<file path="src/rtl/fifo_sync_thresh.sv">
// fifo_sync_thresh
//   Single-clock FIFO for sensor data paths. Tracks occupancy and raises
//   almost-full/almost-empty at programmable thresholds. Overflow and
//   underflow flags are sticky. The read side is either a registered read
//   or first-word-fall-through, chosen by FWFT.
// Ports
//   clk, rst           clock (rising edge), asynchronous active-high reset
//   wr_en, din         write request and data
//   rd_en              read request (FWFT: pop the head word)
//   dout, valid        read data and its qualifier
//   full, empty        occupancy at DEPTH / at zero
//   almost_full        count >= AFULL_TH
//   almost_empty       count <= AEMPTY_TH
//   count              occupancy, 0..DEPTH
//   overflow           sticky: write attempted while full
//   underflow          sticky: read attempted while empty
//   clr_err            synchronous clear of overflow/underflow
module fifo_sync_thresh #(
    parameter int DATA_WIDTH = 32,
    parameter int ADDR_WIDTH = 4,
    parameter int FWFT       = 0,
    parameter int AFULL_TH   = 12,
    parameter int AEMPTY_TH  = 2
) (
    input  logic                  clk,
    input  logic                  rst,
    input  logic                  wr_en,
    input  logic [DATA_WIDTH-1:0] din,
    input  logic                  rd_en,
    output logic [DATA_WIDTH-1:0] dout,
    output logic                  valid,
    output logic                  full,
    output logic                  empty,
    output logic                  almost_full,
    output logic                  almost_empty,
    output logic [ADDR_WIDTH:0]   count,
    output logic                  overflow,
    output logic                  underflow,
    input  logic                  clr_err
);

    localparam int DEPTH = 2 ** ADDR_WIDTH;
    localparam logic [ADDR_WIDTH:0] DEPTH_C  = (ADDR_WIDTH + 1)'(DEPTH);
    localparam logic [ADDR_WIDTH:0] AFULL_C  = (ADDR_WIDTH + 1)'(AFULL_TH);
    localparam logic [ADDR_WIDTH:0] AEMPTY_C = (ADDR_WIDTH + 1)'(AEMPTY_TH);

    initial begin
        if (AFULL_TH < 1 || AFULL_TH > DEPTH)
            $error("fifo_sync_thresh: AFULL_TH=%0d outside 1..%0d", AFULL_TH, DEPTH);
        if (AEMPTY_TH < 0 || AEMPTY_TH > DEPTH - 1)
            $error("fifo_sync_thresh: AEMPTY_TH=%0d outside 0..%0d", AEMPTY_TH, DEPTH - 1);
    end

    logic [DATA_WIDTH-1:0] mem [DEPTH];
    logic [ADDR_WIDTH-1:0] wr_ptr;
    logic [ADDR_WIDTH-1:0] rd_ptr;
    logic [ADDR_WIDTH:0]   count_nxt;
    logic                  wr_ok;
    logic                  rd_ok;

    // Gating uses the registered flags, so a read never frees a slot for a
    // same-cycle write into a full FIFO.
    assign wr_ok = wr_en && !full;
    assign rd_ok = rd_en && !empty;

    always_comb begin
        count_nxt = count;
        case ({wr_ok, rd_ok})
            2'b10:   count_nxt = count + 1'b1;
            2'b01:   count_nxt = count - 1'b1;
            default: count_nxt = count;
        endcase
    end

    // Storage is intentionally not reset.
    always_ff @(posedge clk) begin
        if (wr_ok)
            mem[wr_ptr] <= din;
    end

    always_ff @(posedge clk or posedge rst) begin
        if (rst) begin
            wr_ptr       <= '0;
            rd_ptr       <= '0;
            count        <= '0;
            full         <= 1'b0;
            empty        <= 1'b1;
            almost_full  <= 1'b0;
            almost_empty <= 1'b1;
        end else begin
            if (wr_ok)
                wr_ptr <= wr_ptr + 1'b1;
            if (rd_ok)
                rd_ptr <= rd_ptr + 1'b1;
            count        <= count_nxt;
            full         <= (count_nxt == DEPTH_C);
            empty        <= (count_nxt == '0);
            almost_full  <= (count_nxt >= AFULL_C);
            almost_empty <= (count_nxt <= AEMPTY_C);
        end
    end

    // A new error event takes priority over a same-cycle clear.
    always_ff @(posedge clk or posedge rst) begin
        if (rst) begin
            overflow  <= 1'b0;
            underflow <= 1'b0;
        end else begin
            if (wr_en && full)
                overflow <= 1'b1;
            else if (clr_err)
                overflow <= 1'b0;
            if (rd_en && empty)
                underflow <= 1'b1;
            else if (clr_err)
                underflow <= 1'b0;
        end
    end

    generate
        if (FWFT != 0) begin : g_fwft
            // Head word is presented combinationally; forced to zero while
            // empty so uninitialised storage never reaches the output.
            assign valid = !empty;
            assign dout  = empty ? '0 : mem[rd_ptr];
        end else begin : g_std
            logic [DATA_WIDTH-1:0] dout_q;
            logic                  valid_q;

            always_ff @(posedge clk or posedge rst) begin
                if (rst) begin
                    dout_q  <= '0;
                    valid_q <= 1'b0;
                end else begin
                    valid_q <= rd_ok;
                    if (rd_ok)
                        dout_q <= mem[rd_ptr];
                end
            end

            assign valid = valid_q;
            assign dout  = dout_q;
        end
    endgenerate

endmodule

</file>
<file path="config.mk">
export PLATFORM = ihp-sg13g2
export DESIGN_NAME = fifo_sync_thresh
export DESIGN_NICKNAME = d
export VERILOG_FILES = /design/src/rtl/fifo_sync_thresh.sv
export SDC_FILE = /design/constraint.sdc
export NUM_CORES = 1
export LEC_CHECK = 0
export BUFFER_PORTS_ARGS = -buffer_cell sg13g2_buf_4
export CAP_MARGIN = 20
export CORE_MARGIN = 25
export CORE_UTILIZATION = 65
export DETAILED_ROUTE_END_ITERATION = 6
export GPL_ROUTABILITY_DRIVEN = 0
export PLACE_DENSITY = 0.87
export SLEW_MARGIN = 0
export SYNTH_ARGS = -nofsm -noshare
export SYNTH_HDL_FRONTEND = slang
export SYNTH_SLANG_ARGS = --single-unit
export TNS_END_PERCENT = 1
</file>
<file path="constraint.sdc">
create_clock -name clk -period 2.9 [get_ports clk]
set_input_delay 0.58 -clock clk [delete_from_list [all_inputs] [get_ports clk]]
set_output_delay 0.58 -clock clk [all_outputs]
set_load 0.01 [all_outputs]
</file>
; ---- Yosys cells after proc, flatten, opt, wreduce, memory -nomap -nowiden
; Memory sizes are Yosys's and may differ from the RTL's. A register that Yosys moved wholly into a read port is not among the register bits.
; Cells that the tools add are included.
; W data, S select, Z words.
[totals]
ff_bits = 20
out_inout_bits = 44
memories = 1
mem_bits_rw = 512
[op_classes]
magnitude_cmp = 2
eq_ne = 3
mux = 6
n_reduce_logical = 9
addsub = 4
[mem_list]
columns = memory, words, width, read_ports, rd_clocked_by_memory_dff, write_ports, line_no
row1 = mem, 16, 32, 1, 1, 1, 54  ; logic [DATA_WIDTH-1:0] mem [DEPTH];
[op_table]
columns = op, n
row1 = $pmux W5 S2, 1
row2 = $add A4 B1 Y4 const B, 2
row3 = $add A5 B1 Y5 const B, 1
row4 = $eq A5 B5 Y1 const B, 1
row5 = $ge A5 B4 Y1 const B, 1
row6 = $le A5 B2 Y1 const B, 1
row7 = $logic_not A5 Y1, 1
row8 = $mux W1, 5
row9 = $sub A5 B1 Y5 const B, 1
row10 = $logic_and A1 B1 Y1, 4
row11 = $reduce_bool A2 Y1, 2
row12 = $eq A2 B1 Y1 const B, 1
row13 = $eq A2 B2 Y1 const B, 1
row14 = $logic_not A1 Y1, 2

; ---- Longest topological paths before layout
; Gate-level depths: netlist (run 1).
[depth]
ltp_word = 5
mapped_depth = 9

; ---- Least setup slack after synthesis (run 1)
; OpenSTA, ideal clock, no wires.
[synth_path]
path_kind = in2reg
from = input wr_en
to = memory mem[7][10]
path_stages = 8
arrival_time_ns = 1.367
slack_ns = 1.410
required_time_ns = 2.778
setup_time_ns = 0.122
path_cell_list = nor2b_2 > buf_8 > nand3_1 > buf_4 > nor2_1 > buf_4 > buf_8 > mux2_1
[synth_between]
elab_chain_cells = 3
[synth_rtl]
columns = element, line_no
row1 = "start, declared", 27  ; input logic wr_en,
row2 = $logic_and A1 B1 Y1, 63  ; assign wr_ok = wr_en && !full;
row3 = $mux W1, 77  ; if (wr_ok)
row4 = $mux W1 (not written as such), 78  ; mem[wr_ptr] <= din;
row5 = "end, declared", 54
; No other way between the ends.

==> metrics, run 1 <==
Critical Path Fanout Max 8; CTS HTree Levels 4; hold_buf cts 0; Yosys top cell area share between 50% and 60%; largest net degree at the start of global routing 17; gr usage total 11.2%; Synth Cell Area 47500 µm²; Ports 81; LEAKAGE between 1500 and 2000 nW; final core utilization 77.3%; Tmin final between 2000 and 2500 ps; setup bufs post-CTS 0; DRT antenna net count 0; die height 320 µm; num rows 71; status finished, violations left; max-fanout violation count 1; critical path arrival 2300 ps; sequential element share of the synthesized area 58.2%; Worst Tran Pin Value 752 ps; CTS Sinks 564; clock power share 22.3%; root buf cell buf_8; Worst Slack Setup Final 878 ps; Clock Path Buffers 3; worst-skew pair later-pin latency around 400 ps; Net Sw Power 7.16 mW; Detailed Route WL 88.4 mm; Well Taps 0; clock slew seen by the registers of the worst setup and hold paths 20 ps; most frequent cells in the layout mux2_1 (615), dfrbpq_1 (564), tiehi (512); violated checks fanout limit; Routed wire per std cell 35.1 µm; Core ar. 72400 µm²; diode count 0; GR Overflow Total 0; commonest non-fill, non-tap cell in the layout mux2_1; Rel. slew slack between 70% and 80%; Die Wd 320 µm; setup violators final 0; post-place setup slack 612 ps; nets between 2000 and 3000; dominant synthesized flop cell dfrbpq_1; iteration-0 DRC count of the detailed router 976; Cell Int Power 25.1 mW; PortBufs 80; setup_tns 0 ps; detailed-placement wirelength estimate approximately 62 mm; proportion of layout cells with a drive suffix above 1 8.41%; final hold vios 0; sequential power share between 50% and 60%; Yosys reg bits 564; Sw Ratio 22.2%; vias in the first global route approximately 17000; via count of the routed design 16000; Avg Cell Area, Syn 26.4 µm²; CP endpoint kind register; Synth cell types 33; Worst setup SP type register; DR pass1 iterations 5; drt drc 0; Synth area leader dfrbpq_1; global-route wire length before repair 134 mm; RSZ-0062 raised after global routing no; synth top area cells dfrbpq_1 (58%), mux2_1 (23%), mux4_1 (6.2%), buf_8 (2.5%), nor2_1 (1.7%); die area 103000 µm²; Gate Count Post-Synth 1798; power per standard cell area 576 nW/µm²; synth warn 1; maximum clock rate a little under 500 MHz; post-CTS sizing 0; initial antenna violation count 1; Final Max Slew Viols 0; area grow syn2layout 17.8%; TritonCTS clock tree done; final cycle utilization of the critical path between 60% and 70%; Worst Skew 6.77 ps; number of max-cap violations 0; combinational power share ~25%; Setup CP Type reg2reg; CTS buffer count a little under 90; worst hold path class reg2reg; peak supply drop between 0.01 and 0.015 V; Req. time, crit path 3180 ps; Via-to-Cell Ratio 6.35; Initial Util around two thirds
registers in the layout, summed over array words and instances, names as in the netlist:
register / flops
empty: 1
wr_ptr: 4
overflow: 1
full: 1
count: 5
almost_full: 1
rd_ptr: 4
underflow: 1
almost_empty: 1
mem: 512
valid: 1
dout: 32
logic make-up (layout without fill, tap and decap cells):
group	after synthesis	in the layout	share of synthesized area, %
and+or+nand+nor	195	195	3.46
AOI/OAI and AO/OA	118	118	2.62
other	1	512	0.0153
xor gates and xnor gates	11	11	0.336
DFF	564	564	58.2
buffers and inverters	217	429	5.73
muxes	692	692	29.7
critical path, cell delays in order (launching register included):
cell,delay (ps)
dfrbpq_1,270
buf_1,270
buf_1,250
buf_1,240
buf_1,270
mux4_1,200
a221oi_1,280
a21oi_1,120
final timing paths:
path	from	to	slack, ps	cells after the start
max in group asynchronous	rst	dout[22]	1680	4
setup reg to reg	rd_ptr[1]	dout[19]	880	7
hold / removal	dout[14]	dout[14]	310	2
min in group asynchronous	rst	dout[7]	670	2
hold reg to reg	dout[14]	dout[14]	310	2
setup / recovery	rd_ptr[1]	dout[19]	880	7
power by group through the flow:
stage          Sequential, mW  Combinational [mW]  Clock (mW)
2_1_floorplan            16.4                6.45           0
3_3_place_gp             16.8                7.69           0
3_5_place_dp             17.0                7.90           0
4_1_cts                  16.9                8.09        7.19
5_1_grt                  17.2                8.69        7.47
6_report                 16.9                8.12        7.19
per-stage QoR:
stage	hold WS, ps	cell area (µm²)	std cells	total power [mW]
global route	309	55900	2521	33.4
global placement	294	51600	2423	24.5
finish	306	55900	2521	32.3
CTS	307	55900	2521	32.2
detailed placement	297	51600	2423	24.9
floorplan	297	51200	2309	22.9
routing by layer:
metal	up-vias	wire length [µm]	global-route usage, %
Metal1	7937	-	-
Metal2	7677	49000	28.9
Metal3	403	36500	16.6
Metal4	3	2950	0.488
Metal5	-	15	0
synthesized netlist by cell type, drive strengths merged, types with 3 or more instances:
cell	instances
a221oi	27
o21ai	45
nand2b	17
nor4	29
mux2	615
mux4	77
dfrbpq	564
nand3	3
nor2	113
inv	9
nand2	10
nor2b	12
or2	3
a21oi	34
buf	208
xnor2	10
a22oi	10
area by class of cell:
type,instances,area (µm²)
flip-flops and latches,564,27600
multi-input cells,1016,17100
fillers,2433,16400
clock buffers,97,4380
tie cells,512,3720
repair buffers,322,3020
inverters,9,50.8
clock inverters,1,10.9
No activity file was read; power rests on OpenSTA's default activity.
==> inputs of run 2 (changes only) <==
--- a/config.mk
+++ b/config.mk
@@ -8,10 +8,10 @@
 export BUFFER_PORTS_ARGS = -buffer_cell sg13g2_buf_4
 export CAP_MARGIN = 20
 export CORE_MARGIN = 25
-export CORE_UTILIZATION = 65
+export CORE_UTILIZATION = 61
 export DETAILED_ROUTE_END_ITERATION = 6
 export GPL_ROUTABILITY_DRIVEN = 0
-export PLACE_DENSITY = 0.87
+export PLACE_DENSITY = 0.82
 export SLEW_MARGIN = 0
 export SYNTH_ARGS = -nofsm -noshare
 export SYNTH_HDL_FRONTEND = slang
==> constraint.sdc (replaced) <==
create_clock -name clk -period 2.1 [get_ports clk]
set_input_delay 0.42 -clock clk [delete_from_list [all_inputs] [get_ports clk]]
set_output_delay 0.42 -clock clk [all_outputs]
set_load 0.01 [all_outputs]
==> metrics, run 2 (same netlist as run 1, synthesis figures left out) <==
GR Overflow Total 0; Top cell by count, worst path buf_1; global-route wire length before repair 129 mm; hold_buf cts 0; status finished, violations left; setup bufs post-CTS 0; final cycle utilization of the critical path 84.5%; iteration-0 DRC count of the detailed router 868; gr usage total 10.2%; TritonCTS clock tree done; num rows between 70 and 80; worst hold path class in2reg; design area approximately 56000 µm²; post-place setup slack 199 ps; Ports 81; largest net degree at the start of global routing 17; # placed instances 2435; Rel. slew slack 75.0%; final hold vios 0; Via-to-Cell Ratio 6.23; Die Wd ~330 µm; Reg with most FFs mem; max reg flops 512; via count of the routed design between 15000 and 20000; DRT antenna net count 0; setup_tns 0 ps; most frequent cells in the layout mux2_1 (615), dfrbpq_1 (564), tiehi (512); Routed wire per std cell 33.5 µm; Well Taps 0; Cell Int Power 34.8 mW; Initial Util about three fifths; vias in the first global route 17000; Setup CP Type reg2reg; violated checks fanout limit; placed inst area 51800 µm²; detailed-placement wirelength estimate 62.7 mm; maximum clock rate approximately 560 MHz; proportion of layout cells with a drive suffix above 1 roughly a tenth; Detailed Route WL between 80 and 90 mm; nets 2562; Worst Skew between 7 and 8 ps; critical path, cell by cell buf_1, buf_1, buf_1, mux4_1, mux2_1, a22oi_1, o21ai_1; die area 108000 µm²; Net Sw Power a little under 10 mW; CTS buffer count 88; commonest non-fill, non-tap cell in the layout mux2_1; post-CTS sizing 0; crit-path leading delay family buffers and inverters; peak supply drop roughly 0.008 V; power per standard cell area 791 nW/µm²; clock slew seen by the registers of the worst setup and hold paths 20 ps; diode count 0; Core ar. 76800 µm²; sequential power share 52.4%; Worst Tran Pin Value 627 ps; Fillers 2887; LEAKAGE 1760 nW; Clock Path Buffers 3; CP endpoint kind register; worst-skew pair later-pin latency ~320 ps; area grow syn2layout 18.3%; Critical Path Fanout Max 8; initial antenna violation count 0; CP Buf/Inv Count 3; max-fanout violation count 1; Tmin final 1770 ps; RSZ-0062 raised after global routing no; critical path's largest stage delay 300 ps; root buf cell buf_16; DR pass1 iterations 5; setup violators final 0; number of max-cap violations 0; PortBufs 80; drt drc 0; Req. time, crit path 2290 ps; Worst Slack Setup Final 326 ps; combinational power share 25.2%; die height 329 µm; critical path arrival 1970 ps; critical path's slowest cell buf_1; clock power share 22.4%; CTS Sinks 564; Non-Filler Instances 2533; Sw Ratio 21.8%; final core utilization between 70% and 80%; CTS HTree Levels 4; Final Max Slew Viols 0; Worst setup SP type register
==> run 2: worst paths after layout <==
kind	end	depth (start not counted)	slack, ps	startpoint
setup / recovery	dout[21]	7	330	rd_ptr[1]
hold / removal	underflow	2	290	rd_en
setup reg to reg	dout[21]	7	330	rd_ptr[1]
hold reg to reg	dout[7]	2	300	dout[7]
max in group asynchronous	dout[25]	4	1100	rst
min in group asynchronous	valid	2	670	rst
==> run 2: per-layer routing <==
metal | up-vias | global-route usage (%) | wire length, µm
Metal3 | 303 | 16.0 | 36700
Metal2 | 7543 | 25.7 | 46100
Metal4 | 2 | 0.103 | 1990
Metal1 | 7940 | - | -
Metal5 | - | 0 | 15
==> run 2: cell type report <==
class                           instances  area [µm²]  area share, %
Sequential cell                       564       27600           49.2
Multi-Input combinational cell       1016       17100           30.5
Clock buffer                           97        4400           7.83
Tie cell                              512        3720           6.61
Timing Repair Buffer                  334        3260           5.80
Inverter                                9        50.8         0.0904
Clock inverter                          1        10.9         0.0194
==> run 2: per-stage QoR <==
step | total power [mW] | hold slack [ps]
5_1_grt | 46.0 | 241
3_5_place_dp | 34.5 | 295
2_1_floorplan | 31.6 | 297
4_1_cts | 44.5 | 236
6_report | 44.4 | 292
3_3_place_gp | 34.0 | 295
==> run 2: power groups by stage <==
stage / combinational (mW) / sequential, mW / clock [mW]
2_1_floorplan: 8.91 / 22.7 / 0
3_3_place_gp: 10.8 / 23.2 / 0
3_5_place_dp: 11.1 / 23.4 / 0
4_1_cts: 11.2 / 23.3 / 9.97
5_1_grt: 12.0 / 23.7 / 10.3
6_report: 11.2 / 23.3 / 9.94
==> inputs of run 3 (changes only) <==
--- a/config.mk
+++ b/config.mk
@@ -5,6 +5,7 @@
 export SDC_FILE = /design/constraint.sdc
 export NUM_CORES = 1
 export LEC_CHECK = 0
+export ABC_AREA = 1
 export BUFFER_PORTS_ARGS = -buffer_cell sg13g2_buf_4
 export CAP_MARGIN = 20
 export CORE_MARGIN = 25
==> constraint.sdc (replaced) <==
create_clock -name clk -period 1.66 [get_ports clk]
set_input_delay 0.332 -clock clk [delete_from_list [all_inputs] [get_ports clk]]
set_output_delay 0.332 -clock clk [all_outputs]
set_load 0.01 [all_outputs]
==> metrics, run 3 <==
Yosys reg bits roughly 560; power per standard cell area 972 nW/µm²; # placed instances around 3600; Core ar. approximately 77000 µm²; final cycle utilization of the critical path 93.3%; vias in the first global route 22800; Yosys top cell area share 57.8%; CTS Sinks ~560; mux share of post-synthesis cell area less than 1%; register area about 28000 µm²; Req. time, crit path 1860 ps; Clock Path Buffers 3; Non-Filler Instances 3746; TritonCTS clock tree done; Reg2Reg Setup Slack 110 ps; Routed wire per std cell 29.2 µm; area grow syn2layout 21.7%; number of max-cap violations 0; Crit. Startpoint rd_ptr[1]; die height 330 µm; Synth cell types 30; FF-to-FF End dout[19]; Critical Path Fanout Max 6; Well Taps 0; Via-to-Cell Ratio 6.23; diode count 0; largest net degree at the start of global routing 17; Initial Util 62.0%; Worst Tran Pin Value around 430 ps; violated checks fanout limit; via count of the routed design 23300; max-fanout violation count 1; most frequent cell after synthesis nand2_1; CTS HTree Levels 4; Tmin final around 1500 ps; final hold vios 0; CTS buffer count 88; post-place setup slack -175 ps; Reg with most FFs mem; area of the multi-input gates 17100 µm²; hold_buf cts 0; hold path start clr_err; Ports 81; Worst Skew about 11 ps; commonest non-fill, non-tap cell in the layout nand2_1; iteration-0 DRC count of the detailed router roughly 1800; PortBufs 80; DR pass1 iterations 5; Gate Count Post-Synth 2877; initial antenna violation count 0; clock slew seen by the registers of the worst setup and hold paths about 20 ps; Final Max Slew Viols 0; Synth Cell Area 47800 µm²; maximum clock rate 646 MHz; setup violators final 0; complex-gate fraction of the synthesized area between 10% and 20%; die area 109000 µm²; dominant synthesized flop cell dfrbpq_1; Synth area leader dfrbpq_1; Die Wd 330 µm; root buf cell buf_16; DRT antenna net count 0; XOR/XNOR Fraction of Synth Area 0.273%; status finished, violations left; num rows 73; detailed-placement wirelength estimate 80.6 mm; peak supply drop 0.0312 V; worst-skew pair later-pin latency 330 ps; Simple-Gate Fraction of Synth Area 22.0%; R2R cell count 9; Critical Path Sink dout[19]; RSZ-0062 raised after global routing no; hold slack 181 ps; critical path arrival 1750 ps; main combinational cell family by area after synthesis simple AND/OR/NAND/NOR gates; proportion of layout cells with a drive suffix above 1 8.97%; max reg flops 512; LEAKAGE about 1600 nW; Pwr Total 56.6 mW; Detailed Route WL 110 mm; synth warn 1; nets 3775; hold path cells 2; global-route wire length before repair about 170 mm; worst hold path class in2reg; Worst setup SP type register; CP endpoint kind register; Worst Slack Setup Final around 110 ps; Post-synth top cells nand2_1 (680), dfrbpq_1 (564), o21ai_1 (520); Avg Cell Area, Syn approximately 17 µm²; Rel. slew slack 83.0%; sequential element share of the synthesized area 57.8%; Setup CP Type reg2reg; GR Overflow Total 0; gr usage total 13.0%; most frequent cells in the layout nand2_1 (679), dfrbpq_1 (563), o21ai_1 (520); drt drc 0; synth top area cells dfrbpq_1 (58%), nand2_1 (10%), o21ai_1 (9.9%), nand3_1 (5.4%), nand2b_1 (4.3%); Fillers 3150; RR Startpoint rd_ptr[1]
## run 3: changes by cell type in the layout (fill, tap and decap cells not counted), moves of 57 or more
cell	change
nand2b_1	+209
nand3_1	+281
a21oi_1	+69
nand2_1	+671
mux2_1	-614
inv_1	+57
mux4_1	-77
o21ai_1	+475
nor2_1	-71
buf_1	+136
## run 3: repair_timing
item                                    4_1_cts  5_1_grt
resized for setup                             0        6
pin swaps                                     1        0
setup buffers                                 1        0
endpoints found under the setup margin        3       15
endpoints found under the hold margin         0        0
## run 3: through the flow
stage / util (%) / instance area (µm²) / setup TNS [ps]
global route: 75.5 / 58200 / 0
finish: 75.5 / 58200 / 0
CTS: 75.5 / 58200 / 0
detailed placement: 69.7 / 53800 / -2120
floorplan: - / 51500 / 0
global placement: 69.7 / 53800 / -321
## run 3: logic make-up (layout without fill, tap and decap cells)
family / count (synthesis) / after routing
AO/OA/AOI/OAI: 685 / 685
multiplexers: 1 / 1
AND/OR/NAND/NOR: 1297 / 1297
other: 1 / 512
XOR/XNOR: 9 / 9
buffers and inverters: 320 / 678
flip-flops: 564 / 564
## run 3: area by class of cell
class	instances	area share, %
repair buffers	510	8.57
clock inverters	1	0.0187
inverters	70	0.676
flip-flops and latches	564	47.5
clock buffers	97	7.56
tie cells	512	6.38
multi-input cells	1992	29.3
## run 3: worst min-delay path by stage
stage | slack, ps | to
2_1_floorplan | 270 | mem[1][14]
3_3_place_gp | 270 | mem[12][24]
3_5_place_dp | 280 | mem[1][16]
4_1_cts | 120 | underflow
5_1_grt | 140 | underflow
6_report | 180 | underflow
## run 3: critical path: stages (launching register included)
cell and delay (ps):
dfrbpq_1 250, buf_1 250, buf_1 270, nor3_1 110, a221oi_1 110, nand2_1 90, nand3_1 60, nand2_1 150
nand2_1 70, nand2_1 60
## run 3: routing by layer
metal   GRT usage [%]  wire (µm)  vias to the layer above
Metal3           21.1      49200                     1158
Metal5         0.0854        430                        -
Metal1              -          -                    11300
Metal4          0.779       8050                       41
Metal2           31.1      51800                    10900
## run 3: where the power goes
group          switching (mW)  internal [mW]
registers                2.33           26.7
clock network            4.18           8.48
logic                    8.79           6.07
